## config.mk

```make
export PLATFORM = asap7
export DESIGN_NAME = ofalu_stall_ctrl_flat
export DESIGN_NICKNAME = d
export VERILOG_FILES = /design/src/rtl/ofalu_stall_ctrl_pkg.sv /design/src/rtl/ofalu_stall_ctrl_if.sv /design/src/rtl/ofalu_stall_ctrl_mc_stall_counter.sv /design/src/rtl/ofalu_stall_ctrl.sv /design/src/flat_wrapper.sv
export SDC_FILE = /design/constraint.sdc
export NUM_CORES = 1
export LEC_CHECK = 0
export BUFFER_PORTS_ARGS = -buffer_cell BUFx4_ASAP7_75t_R
export CORE_MARGIN = 1.2
export CORE_UTILIZATION = 52
export CORNER = BC
export DETAILED_ROUTE_END_ITERATION = 12
export HOLD_SLACK_MARGIN = 3.0
export PLACE_DENSITY = 0.81
export SYNTH_ARGS = -nofsm -noshare
export SYNTH_HDL_FRONTEND = slang
export SYNTH_SLANG_ARGS = --single-unit
```

## constraint.sdc

```tcl
# times in ps, capacitances in fF
create_clock -name clk -period 335 [get_ports clk]
set_clock_uncertainty 20 [all_clocks]
set_input_delay 67 -clock clk [delete_from_list [all_inputs] [get_ports clk]]
set_output_delay 67 -clock clk [all_outputs]
set_load 1 [all_outputs]
```

## src/rtl/ofalu_stall_ctrl_pkg.sv

```systemverilog
//============================================================================
// Module      : simplerisc_pipe_pkg
// Description : Shared types and helpers for the OF/ALU interlock controller.
// Revision    : 1.0  initial release
//============================================================================
`default_nettype none

package simplerisc_pipe_pkg;

  // Architectural register index width
  localparam int REG_W    = 5;
  // Width of the multi-cycle stall down-counter (MC_LATENCY up to 15)
  localparam int MC_CNT_W = 4;

  typedef enum logic [0:0] {
    RUN     = 1'b0,
    MC_WAIT = 1'b1
  } ctrl_state_t;

  // True when a source operand that is actually read matches a destination.
  // Register 0 is treated like any other register.
  function automatic logic raw_match(input logic [REG_W-1:0] rp,
                                     input logic             uses,
                                     input logic [REG_W-1:0] rd);
    return uses & (rp == rd);
  endfunction

endpackage

`default_nettype wire

```

## src/rtl/ofalu_stall_ctrl_if.sv

```systemverilog
//============================================================================
// Module      : ofalu_stall_ctrl_if
// Description : Pipeline-status inputs and interlock controls exchanged
//               between the pipeline datapath and the stall controller.
// Revision    : 1.0  initial release
//============================================================================
`default_nettype none

interface ofalu_stall_ctrl_if
  import simplerisc_pipe_pkg::*;
#(
  parameter int CNT_W = 16
);

  // OF-stage operand usage
  logic             valid_of;
  logic [REG_W-1:0] rp1_of;
  logic             uses_rp1_of;
  logic [REG_W-1:0] rp2_of;
  logic             uses_rp2_of;
  // ALU-stage instruction attributes
  logic             valid_alu;
  logic [REG_W-1:0] rd_alu;
  logic             is_ld_alu;
  logic             is_wb_alu;
  logic             mc_op_alu;
  logic             branch_taken_alu;
  // Interlock controls
  logic             stall_ifof;
  logic             stall_ofalu;
  logic             bubble_ofalu;
  logic             bubble_alu_ma;
  logic             flush_ifof;
  logic             flush_ofalu;
  logic             mc_busy;
  logic             mc_done;
  logic [CNT_W-1:0] stall_cycles;

  // Pipeline side: reports stage status, consumes interlock controls
  modport master (
    output valid_of, rp1_of, uses_rp1_of, rp2_of, uses_rp2_of,
    output valid_alu, rd_alu, is_ld_alu, is_wb_alu, mc_op_alu, branch_taken_alu,
    input  stall_ifof, stall_ofalu, bubble_ofalu, bubble_alu_ma,
    input  flush_ifof, flush_ofalu, mc_busy, mc_done, stall_cycles
  );

  // Controller side
  modport slave (
    input  valid_of, rp1_of, uses_rp1_of, rp2_of, uses_rp2_of,
    input  valid_alu, rd_alu, is_ld_alu, is_wb_alu, mc_op_alu, branch_taken_alu,
    output stall_ifof, stall_ofalu, bubble_ofalu, bubble_alu_ma,
    output flush_ifof, flush_ofalu, mc_busy, mc_done, stall_cycles
  );

endinterface

`default_nettype wire

```

## src/rtl/ofalu_stall_ctrl_mc_stall_counter.sv

```systemverilog
//============================================================================
// Module      : mc_stall_counter
// Description : Loadable down-counter timing the multi-cycle ALU stall.
// Revision    : 1.0  initial release
//============================================================================
`default_nettype none

module mc_stall_counter
  import simplerisc_pipe_pkg::*;
(
  input  logic                clk,
  input  logic                rst,
  input  logic                i_load,
  input  logic [MC_CNT_W-1:0] i_load_val,
  input  logic                i_en,
  output logic [MC_CNT_W-1:0] o_cnt,
  output logic                o_last
);

  logic [MC_CNT_W-1:0] r_cnt;

  // Load takes precedence over decrement
  always_ff @(posedge clk or posedge rst) begin
    if (rst) begin
      r_cnt <= '0;
    end else if (i_load) begin
      r_cnt <= i_load_val;
    end else if (i_en) begin
      r_cnt <= r_cnt - 1'b1;
    end
  end

  assign o_cnt  = r_cnt;
  assign o_last = (r_cnt == MC_CNT_W'(1));

endmodule

`default_nettype wire

```

## src/rtl/ofalu_stall_ctrl.sv

```systemverilog
//============================================================================
// Module      : ofalu_stall_ctrl
// Description : OF/ALU pipeline interlock: load-use bubbles, multi-cycle
//               ALU freeze, taken-branch squash and a stall-cycle counter.
// Revision    : 1.0  initial release
//============================================================================
`default_nettype none

module ofalu_stall_ctrl
  import simplerisc_pipe_pkg::*;
#(
  parameter int MC_LATENCY = 4,
  parameter int CNT_W      = 16
)(
  input  logic               clk,
  input  logic               rst,
  ofalu_stall_ctrl_if.slave  bus
);

  // Cycles remaining after the trigger cycle itself
  localparam logic [MC_CNT_W-1:0] c_mc_load = MC_CNT_W'(MC_LATENCY - 1);

  ctrl_state_t         r_state;
  ctrl_state_t         w_state_nxt;
  logic                r_mc_done;
  logic [CNT_W-1:0]    r_stall_cycles;

  logic                w_luh;
  logic                w_br;
  logic                w_mc_trig;
  logic                w_cnt_load;
  logic                w_cnt_en;
  logic [MC_CNT_W-1:0] w_cnt;
  logic                w_cnt_last;
  logic                w_mc_release;

  logic                w_stall_ifof;
  logic                w_stall_ofalu;
  logic                w_bubble_ofalu;
  logic                w_bubble_alu_ma;
  logic                w_flush_ifof;
  logic                w_flush_ofalu;
  logic                w_mc_busy;

  // Hazard and trigger qualification from the current stage contents
  always_comb begin
    w_luh = bus.valid_alu & bus.is_ld_alu & bus.is_wb_alu & bus.valid_of &
            (raw_match(bus.rp1_of, bus.uses_rp1_of, bus.rd_alu) |
             raw_match(bus.rp2_of, bus.uses_rp2_of, bus.rd_alu));
    w_br  = bus.branch_taken_alu & bus.valid_alu;
    // mc_done masks the op that just finished, still sitting in ALU
    w_mc_trig = bus.mc_op_alu & bus.valid_alu & ~r_mc_done;
  end

  mc_stall_counter u_mc_cnt (
    .clk        (clk),
    .rst        (rst),
    .i_load     (w_cnt_load),
    .i_load_val (c_mc_load),
    .i_en       (w_cnt_en),
    .o_cnt      (w_cnt),
    .o_last     (w_cnt_last)
  );

  // State register
  always_ff @(posedge clk or posedge rst) begin
    if (rst) begin
      r_state <= RUN;
    end else begin
      r_state <= w_state_nxt;
    end
  end

  // Next-state and counter control; a taken branch outranks a multi-cycle start
  always_comb begin
    w_state_nxt = r_state;
    w_cnt_load  = 1'b0;
    w_cnt_en    = 1'b0;
    case (r_state)
      RUN: begin
        if (!w_br && w_mc_trig) begin
          w_cnt_load  = 1'b1;
          w_state_nxt = MC_WAIT;
        end
      end
      MC_WAIT: begin
        // Never decrement past zero
        w_cnt_en = (w_cnt != '0);
        if (w_cnt_last) begin
          w_state_nxt = RUN;
        end
      end
      default: w_state_nxt = RUN;
    endcase
  end

  assign w_mc_release = (r_state == MC_WAIT) & w_cnt_last;

  // Interlock outputs; all forced low while reset is asserted
  always_comb begin
    w_stall_ifof    = 1'b0;
    w_stall_ofalu   = 1'b0;
    w_bubble_ofalu  = 1'b0;
    w_bubble_alu_ma = 1'b0;
    w_flush_ifof    = 1'b0;
    w_flush_ofalu   = 1'b0;
    w_mc_busy       = 1'b0;
    if (!rst) begin
      case (r_state)
        RUN: begin
          if (w_br) begin
            w_flush_ifof  = 1'b1;
            w_flush_ofalu = 1'b1;
          end else if (w_mc_trig) begin
            w_stall_ifof    = 1'b1;
            w_stall_ofalu   = 1'b1;
            w_bubble_alu_ma = 1'b1;
            w_mc_busy       = 1'b1;
          end else if (w_luh) begin
            w_stall_ifof   = 1'b1;
            w_bubble_ofalu = 1'b1;
          end
        end
        MC_WAIT: begin
          w_stall_ifof    = 1'b1;
          w_stall_ofalu   = 1'b1;
          w_bubble_alu_ma = 1'b1;
          w_mc_busy       = 1'b1;
        end
        default: ;
      endcase
    end
  end

  // One-cycle release pulse for the first RUN cycle after MC_WAIT
  always_ff @(posedge clk or posedge rst) begin
    if (rst) begin
      r_mc_done <= 1'b0;
    end else begin
      r_mc_done <= w_mc_release;
    end
  end

  // Saturating count of front-end stall cycles
  always_ff @(posedge clk or posedge rst) begin
    if (rst) begin
      r_stall_cycles <= '0;
    end else if (w_stall_ifof && !(&r_stall_cycles)) begin
      r_stall_cycles <= r_stall_cycles + 1'b1;
    end
  end

  assign bus.stall_ifof    = w_stall_ifof;
  assign bus.stall_ofalu   = w_stall_ofalu;
  assign bus.bubble_ofalu  = w_bubble_ofalu;
  assign bus.bubble_alu_ma = w_bubble_alu_ma;
  assign bus.flush_ifof    = w_flush_ifof;
  assign bus.flush_ofalu   = w_flush_ofalu;
  assign bus.mc_busy       = w_mc_busy;
  assign bus.mc_done       = r_mc_done;
  assign bus.stall_cycles  = r_stall_cycles;

endmodule

`default_nettype wire

```

## src/flat_wrapper.sv

```systemverilog
// flat-port wrapper written by rule: the top's interface ports become plain ports
module ofalu_stall_ctrl_flat import simplerisc_pipe_pkg::*;
#(
  parameter int MC_LATENCY = 4,
  parameter int CNT_W      = 16
)
  (clk, rst, bus_valid_of, bus_rp1_of, bus_uses_rp1_of, bus_rp2_of, bus_uses_rp2_of, bus_valid_alu, bus_rd_alu, bus_is_ld_alu, bus_is_wb_alu, bus_mc_op_alu, bus_branch_taken_alu, bus_stall_ifof, bus_stall_ofalu, bus_bubble_ofalu, bus_bubble_alu_ma, bus_flush_ifof, bus_flush_ofalu, bus_mc_busy, bus_mc_done, bus_stall_cycles);
  ofalu_stall_ctrl_if #(.CNT_W(CNT_W)) bus_i ();
  input  logic clk;
  input  logic rst;
  input wire logic [$bits(bus_i.valid_of)-1:0] bus_valid_of;
  input wire logic [$bits(bus_i.rp1_of)-1:0] bus_rp1_of;
  input wire logic [$bits(bus_i.uses_rp1_of)-1:0] bus_uses_rp1_of;
  input wire logic [$bits(bus_i.rp2_of)-1:0] bus_rp2_of;
  input wire logic [$bits(bus_i.uses_rp2_of)-1:0] bus_uses_rp2_of;
  input wire logic [$bits(bus_i.valid_alu)-1:0] bus_valid_alu;
  input wire logic [$bits(bus_i.rd_alu)-1:0] bus_rd_alu;
  input wire logic [$bits(bus_i.is_ld_alu)-1:0] bus_is_ld_alu;
  input wire logic [$bits(bus_i.is_wb_alu)-1:0] bus_is_wb_alu;
  input wire logic [$bits(bus_i.mc_op_alu)-1:0] bus_mc_op_alu;
  input wire logic [$bits(bus_i.branch_taken_alu)-1:0] bus_branch_taken_alu;
  output wire logic [$bits(bus_i.stall_ifof)-1:0] bus_stall_ifof;
  output wire logic [$bits(bus_i.stall_ofalu)-1:0] bus_stall_ofalu;
  output wire logic [$bits(bus_i.bubble_ofalu)-1:0] bus_bubble_ofalu;
  output wire logic [$bits(bus_i.bubble_alu_ma)-1:0] bus_bubble_alu_ma;
  output wire logic [$bits(bus_i.flush_ifof)-1:0] bus_flush_ifof;
  output wire logic [$bits(bus_i.flush_ofalu)-1:0] bus_flush_ofalu;
  output wire logic [$bits(bus_i.mc_busy)-1:0] bus_mc_busy;
  output wire logic [$bits(bus_i.mc_done)-1:0] bus_mc_done;
  output wire logic [$bits(bus_i.stall_cycles)-1:0] bus_stall_cycles;
  assign bus_i.valid_of = bus_valid_of;
  assign bus_i.rp1_of = bus_rp1_of;
  assign bus_i.uses_rp1_of = bus_uses_rp1_of;
  assign bus_i.rp2_of = bus_rp2_of;
  assign bus_i.uses_rp2_of = bus_uses_rp2_of;
  assign bus_i.valid_alu = bus_valid_alu;
  assign bus_i.rd_alu = bus_rd_alu;
  assign bus_i.is_ld_alu = bus_is_ld_alu;
  assign bus_i.is_wb_alu = bus_is_wb_alu;
  assign bus_i.mc_op_alu = bus_mc_op_alu;
  assign bus_i.branch_taken_alu = bus_branch_taken_alu;
  assign bus_stall_ifof = bus_i.stall_ifof;
  assign bus_stall_ofalu = bus_i.stall_ofalu;
  assign bus_bubble_ofalu = bus_i.bubble_ofalu;
  assign bus_bubble_alu_ma = bus_i.bubble_alu_ma;
  assign bus_flush_ifof = bus_i.flush_ifof;
  assign bus_flush_ofalu = bus_i.flush_ofalu;
  assign bus_mc_busy = bus_i.mc_busy;
  assign bus_mc_done = bus_i.mc_done;
  assign bus_stall_cycles = bus_i.stall_cycles;
  ofalu_stall_ctrl #(.MC_LATENCY(MC_LATENCY), .CNT_W(CNT_W)) u_core (.clk(clk), .rst(rst), .bus(bus_i));
endmodule
```

## asap7_excerpts/config.mk

```make
# From asap7/config.mk (excerpt)
# The design's config.mk overrides what is set with ?=.
export DONT_USE_CELLS          = *x1p*_ASAP7* *xp*_ASAP7*
export DONT_USE_CELLS          += SDF* ICG*
export IO_PLACER_H             ?= M4
export IO_PLACER_V             ?= M5
export PLACE_DENSITY ?= 0.60
export MIN_ROUTING_LAYER       ?= M2
export MIN_CLK_ROUTING_LAYER   ?= M4
export MAX_ROUTING_LAYER       ?= M7
```

## asap7_excerpts/tech.lef

```lef
# From asap7/lef/asap7_tech_1x_201209.lef (excerpt)
LAYER M2
  TYPE ROUTING ;
  DIRECTION HORIZONTAL ;
  WIDTH 0.018 ;
  PITCH 0.045 0.036 ;
END M2
LAYER M3
  TYPE ROUTING ;
  DIRECTION VERTICAL ;
  PITCH 0.036 ;
  WIDTH 0.018 ;
END M3
LAYER M4
  TYPE ROUTING ;
  DIRECTION HORIZONTAL ;
  PITCH 0.048 ;
  WIDTH 0.024 ;
END M4
LAYER M5
  TYPE ROUTING ;
  DIRECTION VERTICAL ;
  PITCH 0.048 ;
  WIDTH 0.024 ;
END M5
LAYER M6
  TYPE ROUTING ;
  DIRECTION HORIZONTAL ;
  PITCH 0.064 ;
  WIDTH 0.032 ;
END M6
LAYER M7
  TYPE ROUTING ;
  DIRECTION VERTICAL ;
  PITCH 0.064 ;
  WIDTH 0.032 ;
  TYPE ROUTING ;
  DIRECTION VERTICAL ;
END M7
# From asap7/lef/asap7sc7p5t_28_R_1x_220121a.lef (excerpt)
SITE asap7sc7p5t
  CLASS CORE ;
  SIZE 0.054 BY 0.270 ;
END asap7sc7p5t
```

## asap7_excerpts/setRC.tcl

```tcl
# From asap7/setRC.tcl (excerpt)
# kohm/um and fF/um, for estimates until the routed wires are extracted.
set_layer_rc -layer M2 -resistance 4.62311E-02 -capacitance 1.84542E-01
set_layer_rc -layer M3 -resistance 3.63251E-02 -capacitance 1.53955E-01
set_layer_rc -layer M4 -resistance 2.03083E-02 -capacitance 1.89434E-01
set_layer_rc -layer M5 -resistance 1.93005E-02 -capacitance 1.71593E-01
set_layer_rc -layer M6 -resistance 1.18619E-02 -capacitance 1.76146E-01
set_layer_rc -layer M7 -resistance 1.25311E-02 -capacitance 1.47030E-01
set_wire_rc -signal -resistance 3.23151E-02 -capacitance 1.73323E-01
set_wire_rc -clock -resistance 5.13971E-02 -capacitance 1.44549E-01
```

## asap7_excerpts/cells.lib

```liberty
/* An excerpt, not the whole library; the values are those that the flow read. It holds, for a
   selection of cell families, the type with the most instances after synthesis of the first run.
   Some cells of the worst setup path after synthesis of the first run are included. Some of that
   path's arcs have their delay table, in full. Of an arc's conditions, only those that set its
   delay on the path are kept. Further tables are examples, with their first few index points only.
   Units and nominal conditions, the same in each file, are given once. Other cells, attributes and
   tables are omitted. */
/* asap7/lib/NLDM/asap7sc7p5t_INVBUF_RVT_FF_nldm_220122.lib.gz */
library (asap7sc7p5t_INVBUF_RVT_FF_nldm_211120) {
  delay_model : table_lookup;
  capacitive_load_unit (1,ff);
  leakage_power_unit : "1pW";
  time_unit : "1ps";
  voltage_unit : "1V";
  nom_temperature : 0;
  nom_voltage : 0.77;
  operating_conditions (PVT_0P77V_0C) {
    process : 1;
    temperature : 0;
    voltage : 0.77;
  }
  lu_table_template (delay_template_7x7_x1) {
    variable_1 : input_net_transition;
    variable_2 : total_output_net_capacitance;
  }
  cell (BUFx12f_ASAP7_75t_R) {
    area : 0.26244;
    pin (Y) {
      direction : output;
      function : "A";
      max_capacitance : 368.64;
      timing () {
        related_pin : "A";
        timing_sense : positive_unate;
        timing_type : combinational;
        cell_rise (delay_template_7x7_x1) {
          index_1 ("5, 10, 20, 40, 80, 160, 320");
          index_2 ("5.76, 11.52, 23.04, 46.08, 92.16, 184.32, 368.64");
          values ( \
            "11.7695, 13.6289, 16.8438, 22.693, 33.9706, 56.3319, 100.961", \
            "13.2901, 15.1454, 18.3575, 24.2125, 35.4957, 57.8589, 102.44", \
            "15.7783, 17.655, 20.8807, 26.7487, 38.0435, 60.4112, 105.031", \
            "19.1883, 21.0962, 24.3763, 30.2871, 41.639, 64.019, 108.627", \
            "23.5832, 25.5927, 28.9187, 34.8112, 46.1412, 68.6625, 113.301", \
            "29.0419, 31.2327, 34.75, 40.7354, 52.1633, 74.497, 118.995", \
            "35.1259, 37.5945, 41.4923, 47.8605, 59.261, 81.5759, 126.105" \
          );
        }
      }
    }
    pin (A) {
      direction : input;
      capacitance : 2.60175;
    }
  }
  cell (INVx1_ASAP7_75t_R) {
    area : 0.04374;
    leakage_power () {
      value : 32.6162;
    }
    pin (Y) {
      direction : output;
      function : "!A";
      max_capacitance : 46.08;
      timing () {
        related_pin : "A";
        timing_sense : negative_unate;
        timing_type : combinational;
        cell_rise (delay_template_7x7_x1) {
          index_1 ("5, 10, 20, 40, 80, 160, 320");
          index_2 ("0.72, 1.44, 2.88, 5.76, 11.52, 23.04, 46.08");
          values ( \
            "5.14806, 7.10554, 10.9386, 18.4988, 33.611, 63.8098, 124.057", \
            "6.61307, 8.77241, 12.5882, 20.1878, 35.2695, 65.3812, 125.717", \
            "8.68634, 11.5546, 16.0743, 23.6779, 38.7117, 68.7532, 129.057", \
            "11.5826, 15.3862, 21.4407, 30.6086, 45.8807, 76.0423, 136.01", \
            "15.5679, 20.7902, 28.861, 41.2033, 59.6935, 89.9615, 149.886", \
            "21.3729, 28.3053, 39.0587, 55.8996, 80.5968, 117.616, 178.899", \
            "30.1036, 39.2435, 53.6985, 75.924, 109.691, 159.007, 233.942" \
          );
        }
      }
    }
    pin (A) {
      direction : input;
      capacitance : 0.683716;
    }
  }
}
/* asap7/lib/NLDM/asap7sc7p5t_OA_RVT_FF_nldm_211120.lib.gz */
library (asap7sc7p5t_OA_RVT_FF_nldm_211120) {
  lu_table_template (delay_template_7x7_x1) {
    variable_1 : input_net_transition;
    variable_2 : total_output_net_capacitance;
  }
  cell (OA21x2_ASAP7_75t_R) {
    area : 0.10206;
    pin (Y) {
      direction : output;
      function : "(A1 * B) + (A2 * B)";
      max_capacitance : 92.16;
      timing () {
        related_pin : "B";
        timing_sense : positive_unate;
        timing_type : combinational;
        when : "(A1 * !A2)";
        cell_rise (delay_template_7x7_x1) {
          index_1 ("5, 10, 20, 40, 80, 160, 320");
          index_2 ("1.44, 2.88, 5.76, 11.52, 23.04, 46.08, 92.16");
          values ( \
            "16.2206, 18.7715, 23.1502, 31.1067, 46.4611, 76.8978, 137.659", \
            "17.1387, 19.688, 24.067, 32.0298, 47.3849, 77.8255, 138.587", \
            "18.9316, 21.4773, 25.8598, 33.8223, 49.1643, 79.6105, 140.368", \
            "21.713, 24.3251, 28.7729, 36.8195, 52.1936, 82.6403, 143.418", \
            "25.7161, 28.3808, 32.8934, 40.9589, 56.4464, 86.9932, 147.727", \
            "31.0501, 33.8855, 38.5195, 46.6284, 62.1785, 92.6434, 153.608", \
            "37.5161, 40.666, 45.6937, 54.1401, 69.7116, 100.244, 161.192" \
          );
        }
      }
    }
    pin (A1) {
      direction : input;
      capacitance : 0.618357;
    }
    pin (A2) {
      direction : input;
      capacitance : 0.64849;
    }
    pin (B) {
      direction : input;
      capacitance : 0.636321;
    }
  }
}
/* asap7/lib/NLDM/asap7sc7p5t_SIMPLE_RVT_FF_nldm_211120.lib.gz */
library (asap7sc7p5t_SIMPLE_RVT_FF_nldm_250407) {
  cell (AND3x1_ASAP7_75t_R) {
    area : 0.08748;
    cell_leakage_power : 64.4823;
    leakage_power () {
      value : 64.4823;
    }
    pin (Y) {
      direction : output;
      function : "(A * B * C)";
      max_capacitance : 46.08;
    }
    pin (A) {
      direction : input;
      capacitance : 0.653322;
    }
    pin (B) {
      direction : input;
      capacitance : 0.612447;
    }
    pin (C) {
      direction : input;
      capacitance : 0.645417;
    }
  }
  cell (XNOR2x2_ASAP7_75t_R) {
    area : 0.16038;
    cell_leakage_power : 154.365;
    leakage_power () {
      value : 154.365;
    }
    pin (Y) {
      direction : output;
      function : "(A * B) + (!A * !B)";
      max_capacitance : 92.16;
    }
    pin (A) {
      direction : input;
      capacitance : 1.08224;
    }
    pin (B) {
      direction : input;
      capacitance : 1.01434;
    }
  }
}
/* asap7/lib/NLDM/asap7sc7p5t_SEQ_RVT_FF_nldm_220123.lib */
library (asap7sc7p5t_SEQ_RVT_FF_nldm_220123) {
  power_lut_template (passive_power_template_7x1) {
    variable_1 : input_transition_time;
  }
  cell (DFFASRHQNx1_ASAP7_75t_R) {
    area : 0.37908;
    leakage_power () {
      value : 190.671;
    }
    pin (QN) {
      direction : output;
      function : "IQN";
      max_capacitance : 46.08;
    }
    pin (CLK) {
      direction : input;
      capacitance : 0.503152;
      internal_power () {
        when : "(!D * !RESETN * !SETN * !QN)";
        rise_power (passive_power_template_7x1) {
          index_1 ("5, 10");
          values ( \
            "0.3345, 0.32966" \
          );
        }
      }
    }
    pin (D) {
      direction : input;
      capacitance : 0.623429;
    }
    pin (RESETN) {
      direction : input;
      capacitance : 0.802909;
    }
    pin (SETN) {
      direction : input;
      capacitance : 1.16446;
    }
    ff (IQN,IQNN) {
      clear : "!SETN";
      clocked_on : "CLK";
      next_state : "!D";
      preset : "!RESETN";
    }
  }
}
```

## Word level (Yosys, flattened, before mapping)

Index checks and enable logic that the tools add are counted.
W data, S select, Z words.

- Register bits after elaboration: 22
- Bits of input ports: 25
- Output and inout bits: 24
- Word-level logic and storage cells: 52

- $add $sub $neg: 2
- Equality and inequality tests: 3
- Muxes and demuxes: 23
- Bitwise gates (word level): 13
- Reductions and logical operators: 7

Operators with widths:

| kind | count |
|---|---|
| $mux W1 | 18 |
| $add A16 B1 Y16 const B | 1 |
| $reduce_and A16 Y1 | 1 |
| $and A1 B1 Y1 | 10 |
| $eq A5 B5 Y1 | 2 |
| $mux W4 | 2 |
| $pmux W1 S2 | 3 |
| $eq A4 B1 Y1 const B | 1 |
| $reduce_bool A4 Y1 | 1 |
| $sub A4 B1 Y4 const B | 1 |
| $logic_and A1 B1 Y1 | 2 |
| $logic_not A1 Y1 | 2 |
| $not A1 Y1 | 2 |
| $reduce_bool A2 Y1 | 1 |
| $or A1 B1 Y1 | 1 |

## Depth between registers and ports, before layout

Gate-level depths: netlist of the first run.

- Word-level depth: 10
- Gate-level depth with buffers: 7

## Modules after synthesis

Synthesis of the first run repeated with hierarchy kept, for this count alone.

- Cell total of the unflattened synthesis: 149
- Area, all modules: 21.010 um^2

By module, submodules not included:

| module | times used | cells each | area an instance (um^2) |
|---|---|---|---|
| ofalu_stall_ctrl | 1 | 122 | 17.321 |
| mc_stall_counter | 1 | 27 | 3.689 |

## Worst setup path before layout of the first run

Ideal clock, no wire load.

- Kind: in2out
- Start: input rst
- End: output bus_stall_ifof
- Data arrival time: 194.9 ps
- Required time: 248.0 ps
- Slack: 53.1 ps
- Stages: 4
- Path buffers: 1
- Cells stage by stage: INVx1 -> OA21x2 -> OA31x2 -> BUFx12f

- Longest elaborated chain between the ends: 1

Ends and longest elaborated chain:

| element | RTL line | source |
|---|---|---|
| start: declaration | flat_wrapper.sv:10 | `input logic rst;` |
| $mux W1 | ofalu_stall_ctrl.sv:108 | `if (!rst) begin` |
| end: declaration | flat_wrapper.sv:22 | `output wire logic [$bits(bus_i.stall_ifof)-1:0] bus_stall_ifof;` |

Every way passes these cells.

## Worst setup path in the final report of the first run

- Start: input bus_rd_alu[1]
- End: output bus_bubble_ofalu

- Longest elaborated chain between the ends: 9

Ends and longest elaborated chain:

| element | RTL line | source |
|---|---|---|
| start: declaration | flat_wrapper.sv:17 | `input wire logic [$bits(bus_i.rd_alu)-1:0] bus_rd_alu;` |
| $eq A5 B5 Y1 | ofalu_stall_ctrl_pkg.sv:25 | `return uses & (rp == rd);` |
| $and A1 B1 Y1 | ofalu_stall_ctrl_pkg.sv:25 |  |
| $or A1 B1 Y1 (*) | ofalu_stall_ctrl.sv:48 | `(raw_match(bus.rp1_of, bus.uses_rp1_of, bus.rd_alu) \|` |
| $and A1 B1 Y1 (*) | ofalu_stall_ctrl.sv:47 | `w_luh = bus.valid_alu & bus.is_ld_alu & bus.is_wb_alu & bus.valid_of &` |
| $mux W1 (*) | ofalu_stall_ctrl.sv:119 | `end else if (w_luh) begin` |
| $mux W1 (*) | ofalu_stall_ctrl.sv:114 | `end else if (w_mc_trig) begin` |
| $mux W1 (*) | ofalu_stall_ctrl.sv:111 | `if (w_br) begin` |
| $mux W1 (*) | ofalu_stall_ctrl.sv:109 | `case (r_state)` |
| $mux W1 (*) | ofalu_stall_ctrl.sv:108 |  |
| end: declaration | flat_wrapper.sv:24 | `output wire logic [$bits(bus_i.bubble_ofalu)-1:0] bus_bubble_ofalu;` |

Every way passes the cells marked *; elsewhere a longest branch is shown, timed or not.

## Use of the excerpt's cells after synthesis of the first run

Cells by type:

| library cell | count | total area (um^2) |
|---|---|---|
| INVx1 | 27 | 1.181 |
| DFFASRHQNx1 | 22 | 8.340 |
| XNOR2x2 | 14 | 2.245 |
| AND3x1 | 11 | 0.962 |
| OA21x2 | 7 | 0.714 |
| BUFx12f | 1 | 0.262 |
| other types (20) | 65 | 7.246 |
| total | 147 | 20.951 |

## Worst setup path after synthesis of the first run, arc by arc

Ideal clock, no wire load.

- Kind: in2out
- Input arrival: 67.0 ps

Arcs:

| library cell | pins | edge in and out | input slew (ps) | load (fF) | cell delay (ps) |
|---|---|---|---|---|---|
| INVx1 | A -> Y | fall -> rise | 0.0 | 19.45 | 52.8 |
| OA21x2 | B -> Y | rise -> rise | 116.5 | 0.56 | 26.5 |
| OA31x2 | B1 -> Y | rise -> rise | 8.3 | 6.99 | 31.0 |
| BUFx12f | A -> Y | rise -> rise | 25.8 | 8.15 | 17.5 |

- Data arrival time: 194.9 ps
- Required time: 248.0 ps
- Slack: 53.1 ps

==> impl_metrics.csv, run 1 <==
group,metric,value,unit
outcome,outcome,"finished, final reports clean",
critical_path,crit_path_max_fanout,3,
sta,rsz_0062_raised_after_global_routing,"false",
critical_path,cell_breakdown_of_the_critical_path,"BUFx4 -> XNOR2x2 -> AND4x1 -> AND4x1 -> AO21x1 -> AND5x1 -> BUFx4",
clock_network,cts_hold_repair.buffers,0,
detailed_routing,routedLengthm2,134,um
floorplan,io-pin-count,49,
detailed_routing,routed-wl-m4,34,um
synthesis,yosys_warnings,1,
detailed_routing,dr.pass1.iters,2,
floorplan,floorplan.die.width,8.747,um
clock_network,post-cts-setup-buffer-count,0,
power,share_comb_of_total_power,49.7,%
power,leakagePower,16.55,nW
clock_network,cts_buffers,3,
floorplan,row_count,22,
placement,global_placement_routability_congestion,0.5107,
placement,placed_area,27.53,um^2
placement,dp.final_hpwl,336.9,um
critical_path,worst_path_max_delay_cell,"AND5x1",
detailed_routing,antenna_left,0,
global_route,overall_global_routing_usage,6.578,%
synthesis,synth_area_per_cell,0.1425,um^2
global_route,number_of_global_route_vias_before_repair,1533,
power,power_report.internal_total,325.3,uW
synthesis,synth_area_leader_cell,"DFFASRHQNx1",
power,net-switching-power,181.3,uW
sta,final-hold-violation-count,0,
clock_network,cts_resized,0,
floorplan,effective_utilization_at_floorplan,56.31,%
critical_path,cpPeakStageDelay,30,ps
hold_path,worstHoldPathType,"input pin to asynchronous set/reset pin",
floorplan,core_region_area,37.21,um^2
cells_and_area,antennaDiodeCount,0,
detailed_routing,dr_wl_m3,190,um
critical_path,critical_path_class,"input pin to output port",
synthesis,synth_top_cell_area_share,39.81,%
clock_network,clock_latency_reported_for_the_late_side_of_the_worst_skew_pair,35,ps
detailed_routing,drt-total-wl,391,um
sta,slew_viol_final,0,
synthesis,postSynthCellCount,147,
global_route,grt_pass1_wl,669,um
clock_network,cts.clk_slew.worst_paths,28,ps
synthesis,synthesis.area,20.95,um^2
critical_path,cp.arrival,212,ps
sta,setup_viol,0,
synthesis,synth.top_cells.by_count,"27 x INVx1, 22 x DFFASRHQNx1, 14 x XNOR2x2",
clock_network,cts.htree.levels,1,
global_route,globalRouteOverflowTotal,0,
clock_network,clk_path_buf_depth,2,
synthesis,async_reset_ff_share,100.0,%
cells_and_area,fin_area,27.92,um^2
detailed_routing,drc,0,
cells_and_area,post_layout_nets,242,
clock_network,cts_tree,"built",
sta,totalNegativeSetupSlack,0,ps
cells_and_area,post_route_cells_drive_above_1_share,39.81,%
power,total_power,506.6,uW
sta,clock.fmax,3.343,GHz
critical_path,crit_path_start_kind,"input pin",
detailed_routing,detailroute.via_count,1553,
synthesis,synth_top_flop_cell,"DFFASRHQNx1",
critical_path,end_kind,"output port",
cells_and_area,areaGrowthSynthToFinish,33.27,%
flow_run,timing.max_cap.violations,0,
placement,numPortBuffers,48,
clock_network,clock_sink_count,22,
floorplan,die_height,8.747,um
critical_path,r2r.worst_path.cells,6,
critical_path,cp_data_required_time,248,ps
detailed_routing,routed_wire_length_per_instance,1.504,um
sta,finalCritPeriodShare,89.28,%
clock_network,cts-root-buf,"BUFx2",
floorplan,design.die.area,76.51,um^2
sta,timing.final.crit_period,299.1,ps
synthesis,synth-seq-area-share,39.81,%
power,power.share.clock,11.0,%
power,seq_power_share,39.3,%
synthesis,yosys-top-cells-area,"DFFASRHQNx1 40%, XNOR2x2 11%, XNOR2x1 6.7%",
detailed_routing,detail_route.iter0.violations,38,
detailed_routing,route.detailed.vias_per_inst,5.973,
global_route,grt_start_max_net_pins,21,
power,power.share.switching,35.79,%
sta,slew_headroom,82.37,%
synthesis,synth_most_common_cell,"INVx1",
critical_path,reg2reg_setup_slack,83,ps
power,peakVddDrop,6.227,mV
sta,worst_max_slew_pin_slew,56.42,ps
synthesis,synth_seq_cells,22,
synthesis,yosysUniqueCellTypes,26,
power,cell_pwr_density,18140,nW/um^2
[path summary, 6_finish.rpt]
| kind | start | to |
|---|---|---|
| worst max-delay path | bus_rd_alu[1] | bus_bubble_ofalu |
| worst min-delay path | rst | u_core.r_state |
| worst max register to register | u_core.bus.stall_cycles[1] | u_core.bus.stall_cycles[12] |
| worst min register to register | u_core.bus.stall_cycles[4] | u_core.bus.stall_cycles[4] |
| max in group asynchronous | rst | u_core.bus.stall_cycles[10] |
| min in group clk | u_core.bus.stall_cycles[4] | u_core.bus.stall_cycles[4] |
[sequential cells by signal, summed over array words and instances, names as in the netlist]
signal / cells
u_core.bus.stall_cycles: 16
u_core.r_state: 1
u_core.bus.mc_done: 1
u_core.u_mc_cnt.o_cnt: 4
[cells by family after synthesis]
kind of cell / share of synthesized area, %
compound gates: 9.882
xor+xnor: 17.40
buf+inv: 8.977
flops: 39.81
other cells: 0.2088
simple gates: 23.73
[stage by stage]
| stage | hold WS, ps | cells | worst slack, ps | util, % |
|---|---|---|---|---|
| after CTS | 15.88 | 260 | 36.71 | 75.04 |
| after floorplan | 19.66 | 168 | 53.14 | - |
| after detailed placement | 21.94 | 256 | 37.01 | 73.98 |
| final | 15.94 | 260 | 35.91 | 75.04 |
| after global routing | 14.92 | 260 | 33.73 | 75.04 |
| after global placement | 21.46 | 256 | 37.84 | 73.98 |
[placed cells by master (no fill, tap or decap)]
| cell | n |
|---|---|
| AND4x2 | 6 |
| OAI21x1 | 3 |
| AND3x1 | 11 |
| DFFASRHQNx1 | 22 |
| AND4x1 | 6 |
| OA211x2 | 1 |
| OR3x1 | 3 |
| AOI21x1 | 3 |
| BUFx2 | 3 |
| XNOR2x2 | 14 |
| OAI22x1 | 1 |
| TIEHIx1 | 22 |
| BUFx4 | 48 |
| XNOR2x1 | 8 |
| BUFx8 | 1 |
| NOR2x1 | 10 |
| NAND2x1 | 4 |
| AO21x1 | 2 |
| OR4x1 | 2 |
| INVx1 | 27 |
| AND5x1 | 4 |
| BUFx3 | 2 |
| OA21x2 | 7 |
| OR5x1 | 1 |
| NAND3x1 | 1 |
| OA31x2 | 1 |
| OR2x2 | 3 |
[metal layers]
| layer | up-vias | track usage [%] | share of wire (%) |
|---|---|---|---|
| M1 | 588 | - | - |
| M2 | 827 | 13.61 | 34 |
| M3 | 104 | 13.10 | 49 |
| M4 | 34 | 1.970 | 8.7 |
| M5 | 0 | 3.601 | 8.2 |
| M6 | 0 | 0 | 0 |
| M7 | - | 0 | 0 |
[worst max-delay path, delay by kind of cell]
family                 cells  cell delay, ps
AO/OA/AOI/OAI              1              12
XOR/XNOR                   1              22
buffers and inverters      2              37
AND/OR/NAND/NOR            3              74
[area by class of cell]
cell class / count / area, um^2
repair buffers: 50 / 5.074
tie cells: 22 / 0.9623
well taps: 44 / 1.283
inverters: 27 / 1.181
flip-flops and latches: 22 / 8.340
multi-input cells: 91 / 10.69
clock buffers: 4 / 0.3937
fillers: 203 / 9.287
[power by group through the flow]
stage	clock network, mW	logic (mW)	registers (mW)
after floorplan	0	0.183	0.192
after detailed placement	0	0.253	0.203
after CTS	0.0562	0.254	0.200
final	0.0555	0.252	0.199
after global routing	0.0590	0.265	0.203
after global placement	0	0.250	0.202
Power figures use the tool's default switching activity.
==> run 2, diff against run 1 <==
--- a/config.mk
+++ b/config.mk
@@ -5,13 +5,13 @@
 export SDC_FILE = /design/constraint.sdc
 export NUM_CORES = 1
 export LEC_CHECK = 0
-export BUFFER_PORTS_ARGS = -buffer_cell BUFx4_ASAP7_75t_R
 export CORE_MARGIN = 1.2
-export CORE_UTILIZATION = 52
+export CORE_UTILIZATION = 58
 export CORNER = BC
 export DETAILED_ROUTE_END_ITERATION = 12
-export HOLD_SLACK_MARGIN = 3.0
-export PLACE_DENSITY = 0.81
+export DONT_BUFFER_PORTS = 1
+export HOLD_SLACK_MARGIN = 15.0
+export PLACE_DENSITY = 0.76
 export SYNTH_ARGS = -nofsm -noshare
 export SYNTH_HDL_FRONTEND = slang
 export SYNTH_SLANG_ARGS = --single-unit
==> constraint.sdc (replaced) <==
# times in ps, capacitances in fF
create_clock -name clk -period 335 [get_ports clk]
set_clock_uncertainty 20 [all_clocks]
set_input_delay 100.5 -clock clk [delete_from_list [all_inputs] [get_ports clk]]
set_output_delay 100.5 -clock clk [all_outputs]
set_load 1 [all_outputs]
==> run 2 against run 1 <==
- register-to-register slack barely moved
- utilization down 7.3 points
- wire length down 9.5%
- final cell count fell by 20%
- fmax is 8.9% lower
- sequential share of layout area increased by 6.7 points
- non-clock buffer count shrank 48
- power decreased by 17%
- hold slack improved by 6.0 ps
- global-route usage barely moved
- clock power is 29% lower
- critical endpoint unchanged
==> impl_metrics.csv, run 2 (synthesis results as in run 1) <==
group,metric,value,unit
power,leakagePower,11.93,nW
clock_network,clock_sink_count,22,
sta,slew_viol_final,0,
critical_path,reg2reg_setup_slack,84,ps
global_route,globalRouteOverflowTotal,0,
clock_network,cts_buffers,3,
cells_and_area,final_cell_mix,"26 x INVx1, 22 x DFFASRHQNx1, 22 x TIEHIx1",
clock_network,post-cts-setup-buffer-count,0,
cells_and_area,final-seq-area,8.340,um^2
detailed_routing,route.detailed.vias_per_inst,6.368,
sta,timing.final.crit_period,328.3,ps
clock_network,clock_latency_reported_for_the_late_side_of_the_worst_skew_pair,34,ps
floorplan,die_height,8.410,um
power,cell_pwr_density,18460,nW/um^2
sta,rsz_0062_raised_after_global_routing,"false",
critical_path,critical_path_class,"input pin to output port",
critical_path,crit_path_start_kind,"input pin",
detailed_routing,antenna_left,0,
power,net-switching-power,167.8,uW
power,seq_power_share,47.5,%
detailed_routing,routed-wl-m4,57,um
outcome,outcome,"finished, final reports clean",
flow_run,timing.max_cap.violations,0,
floorplan,row_count,21,
detailed_routing,drc,0,
placement,placed_area,22.58,um^2
cells_and_area,largest_register_ff_count,16,
global_route,number_of_global_route_vias_before_repair,1363,
critical_path,crit_path_max_fanout,3,
global_route,grt_pass1_wl,601,um
floorplan,effective_utilization_at_floorplan,62.21,%
hold_path,worstHoldPathType,"register to register",
sta,final-hold-violation-count,0,
sta,final.hold.worst_slack,21.94,ps
cells_and_area,fin_area,22.80,um^2
sta,slew_headroom,82.45,%
clock_network,cts_tree,"built",
power,power.share.switching,39.85,%
sta,setup_viol,0,
critical_path,cp_data_required_time,215,ps
sta,clock.fmax,3.046,GHz
global_route,overall_global_routing_usage,6.613,%
power,total_power,421.0,uW
power,share_comb_of_total_power,43.1,%
clock_network,cts.clk_slew.worst_paths,25,ps
critical_path,critical_path.n_buffers_inverters,0,
placement,numPortBuffers,0,
global_route,grt_start_max_net_pins,23,
sta,worst_max_slew_pin_slew,56.15,ps
clock_network,cts-root-buf,"BUFx2",
detailed_routing,routed_wire_length_per_instance,1.694,um
cells_and_area,antennaDiodeCount,0,
floorplan,core_region_area,33.68,um^2
critical_path,cell_breakdown_of_the_critical_path,"XNOR2x2 -> AND4x1 -> AND4x1 -> AO21x1 -> AND5x1",
cells_and_area,leading_cell_type_in_the_layout_fill_and_taps_excluded,"INVx1",
detailed_routing,routedLengthm2,101,um
critical_path,crit_family,"simple AND/OR/NAND/NOR gates",
detailed_routing,dr_wl_m3,170,um
cells_and_area,post_route_cells_drive_above_1_share,22.75,%
critical_path,end_kind,"output port",
cells_and_area,multi_input_combinational_cell_area,10.69,um^2
floorplan,io-pin-count,49,
detailed_routing,detail_route.iter0.violations,15,
floorplan,floorplan.die.width,8.410,um
detailed_routing,drt-total-wl,354,um
power,power.share.clock,9.4,%
placement,dp.final_hpwl,294.7,um
detailed_routing,detailroute.via_count,1331,
critical_path,cp.arrival,208,ps
critical_path,most_frequent_cell_on_the_critical_path,"AND4x1",
clock_network,cts_hold_repair.buffers,0,
floorplan,design.die.area,70.73,um^2
placement,global_placement_routability_congestion,0.5317,
power,power_report.internal_total,253.2,uW
cells_and_area,areaGrowthSynthToFinish,8.840,%
critical_path,worst_path_max_delay_cell,"AND5x1",
sta,finalCritPeriodShare,98.01,%
clock_network,cts_resized,0,
cells_and_area,fillers,179,
sta,totalNegativeSetupSlack,0,ps
power,peakVddDrop,4.782,mV
clock_network,cts.htree.levels,1,
critical_path,cpPeakStageDelay,31,ps
detailed_routing,dr.pass1.iters,2,
clock_network,clk_path_buf_depth,2,
cells_and_area,post_layout_nets,194,
## run 2: routing by layer
| layer | vias up | global-route usage [%] | part of all wire, % |
|---|---|---|---|
| M5 | 0 | 2.800 | 7.1 |
| M6 | 0 | 0 | 0 |
| M2 | 709 | 11.69 | 29 |
| M3 | 103 | 13.22 | 48 |
| M7 | - | 0 | 0 |
| M1 | 494 | - | - |
| M4 | 25 | 5.009 | 16 |
## run 2: power by group through the flow
stage	registers (mW)	logic (mW)	clock network, mW
2_1_floorplan	0.192	0.183	0
3_3_place_gp	0.203	0.179	0
3_5_place_dp	0.204	0.182	0
4_1_cts	0.200	0.183	0.0405
5_1_grt	0.204	0.192	0.0434
6_report	0.200	0.181	0.0395
## run 2: worst register-to-register path, stage by stage (launching register included)
cell and delay, ps:
DFFASRHQNx1 59, OR5x1 40, OR4x1 31, INVx1 10
AND3x1 29, AND4x2 29, XNOR2x2 21
## run 2: final timing paths
kind                                             from                     endpoint  cells after the start
max                                     bus_rd_alu[1]             bus_bubble_ofalu                      5
min                        u_core.bus.stall_cycles[6]   u_core.bus.stall_cycles[6]                      1
max reg2reg                u_core.bus.stall_cycles[1]  u_core.bus.stall_cycles[12]                      6
min reg2reg                u_core.bus.stall_cycles[6]   u_core.bus.stall_cycles[6]                      1
max in group asynchronous                         rst   u_core.bus.stall_cycles[9]                      2
min in group asynchronous                         rst           u_core.bus.mc_done                      2
## run 2: through the flow
step / utilization [%] / worst slack [ps] / std cells
global route: 67.71 / 3.241 / 209
floorplan: - / -0.06090 / 168
detailed placement: 67.06 / 6.195 / 206
global placement: 67.06 / 6.788 / 206
finish: 67.71 / 6.652 / 209
CTS: 67.71 / 6.123 / 209
## run 2: layout make-up
type	instances	share of cell area [%]
multi-input cells	91	46.87
flip-flops and latches	22	36.57
well taps	42	5.371
inverters	27	5.243
tie cells	22	4.220
clock buffers	3	0.9591
repair buffers	2	0.7673
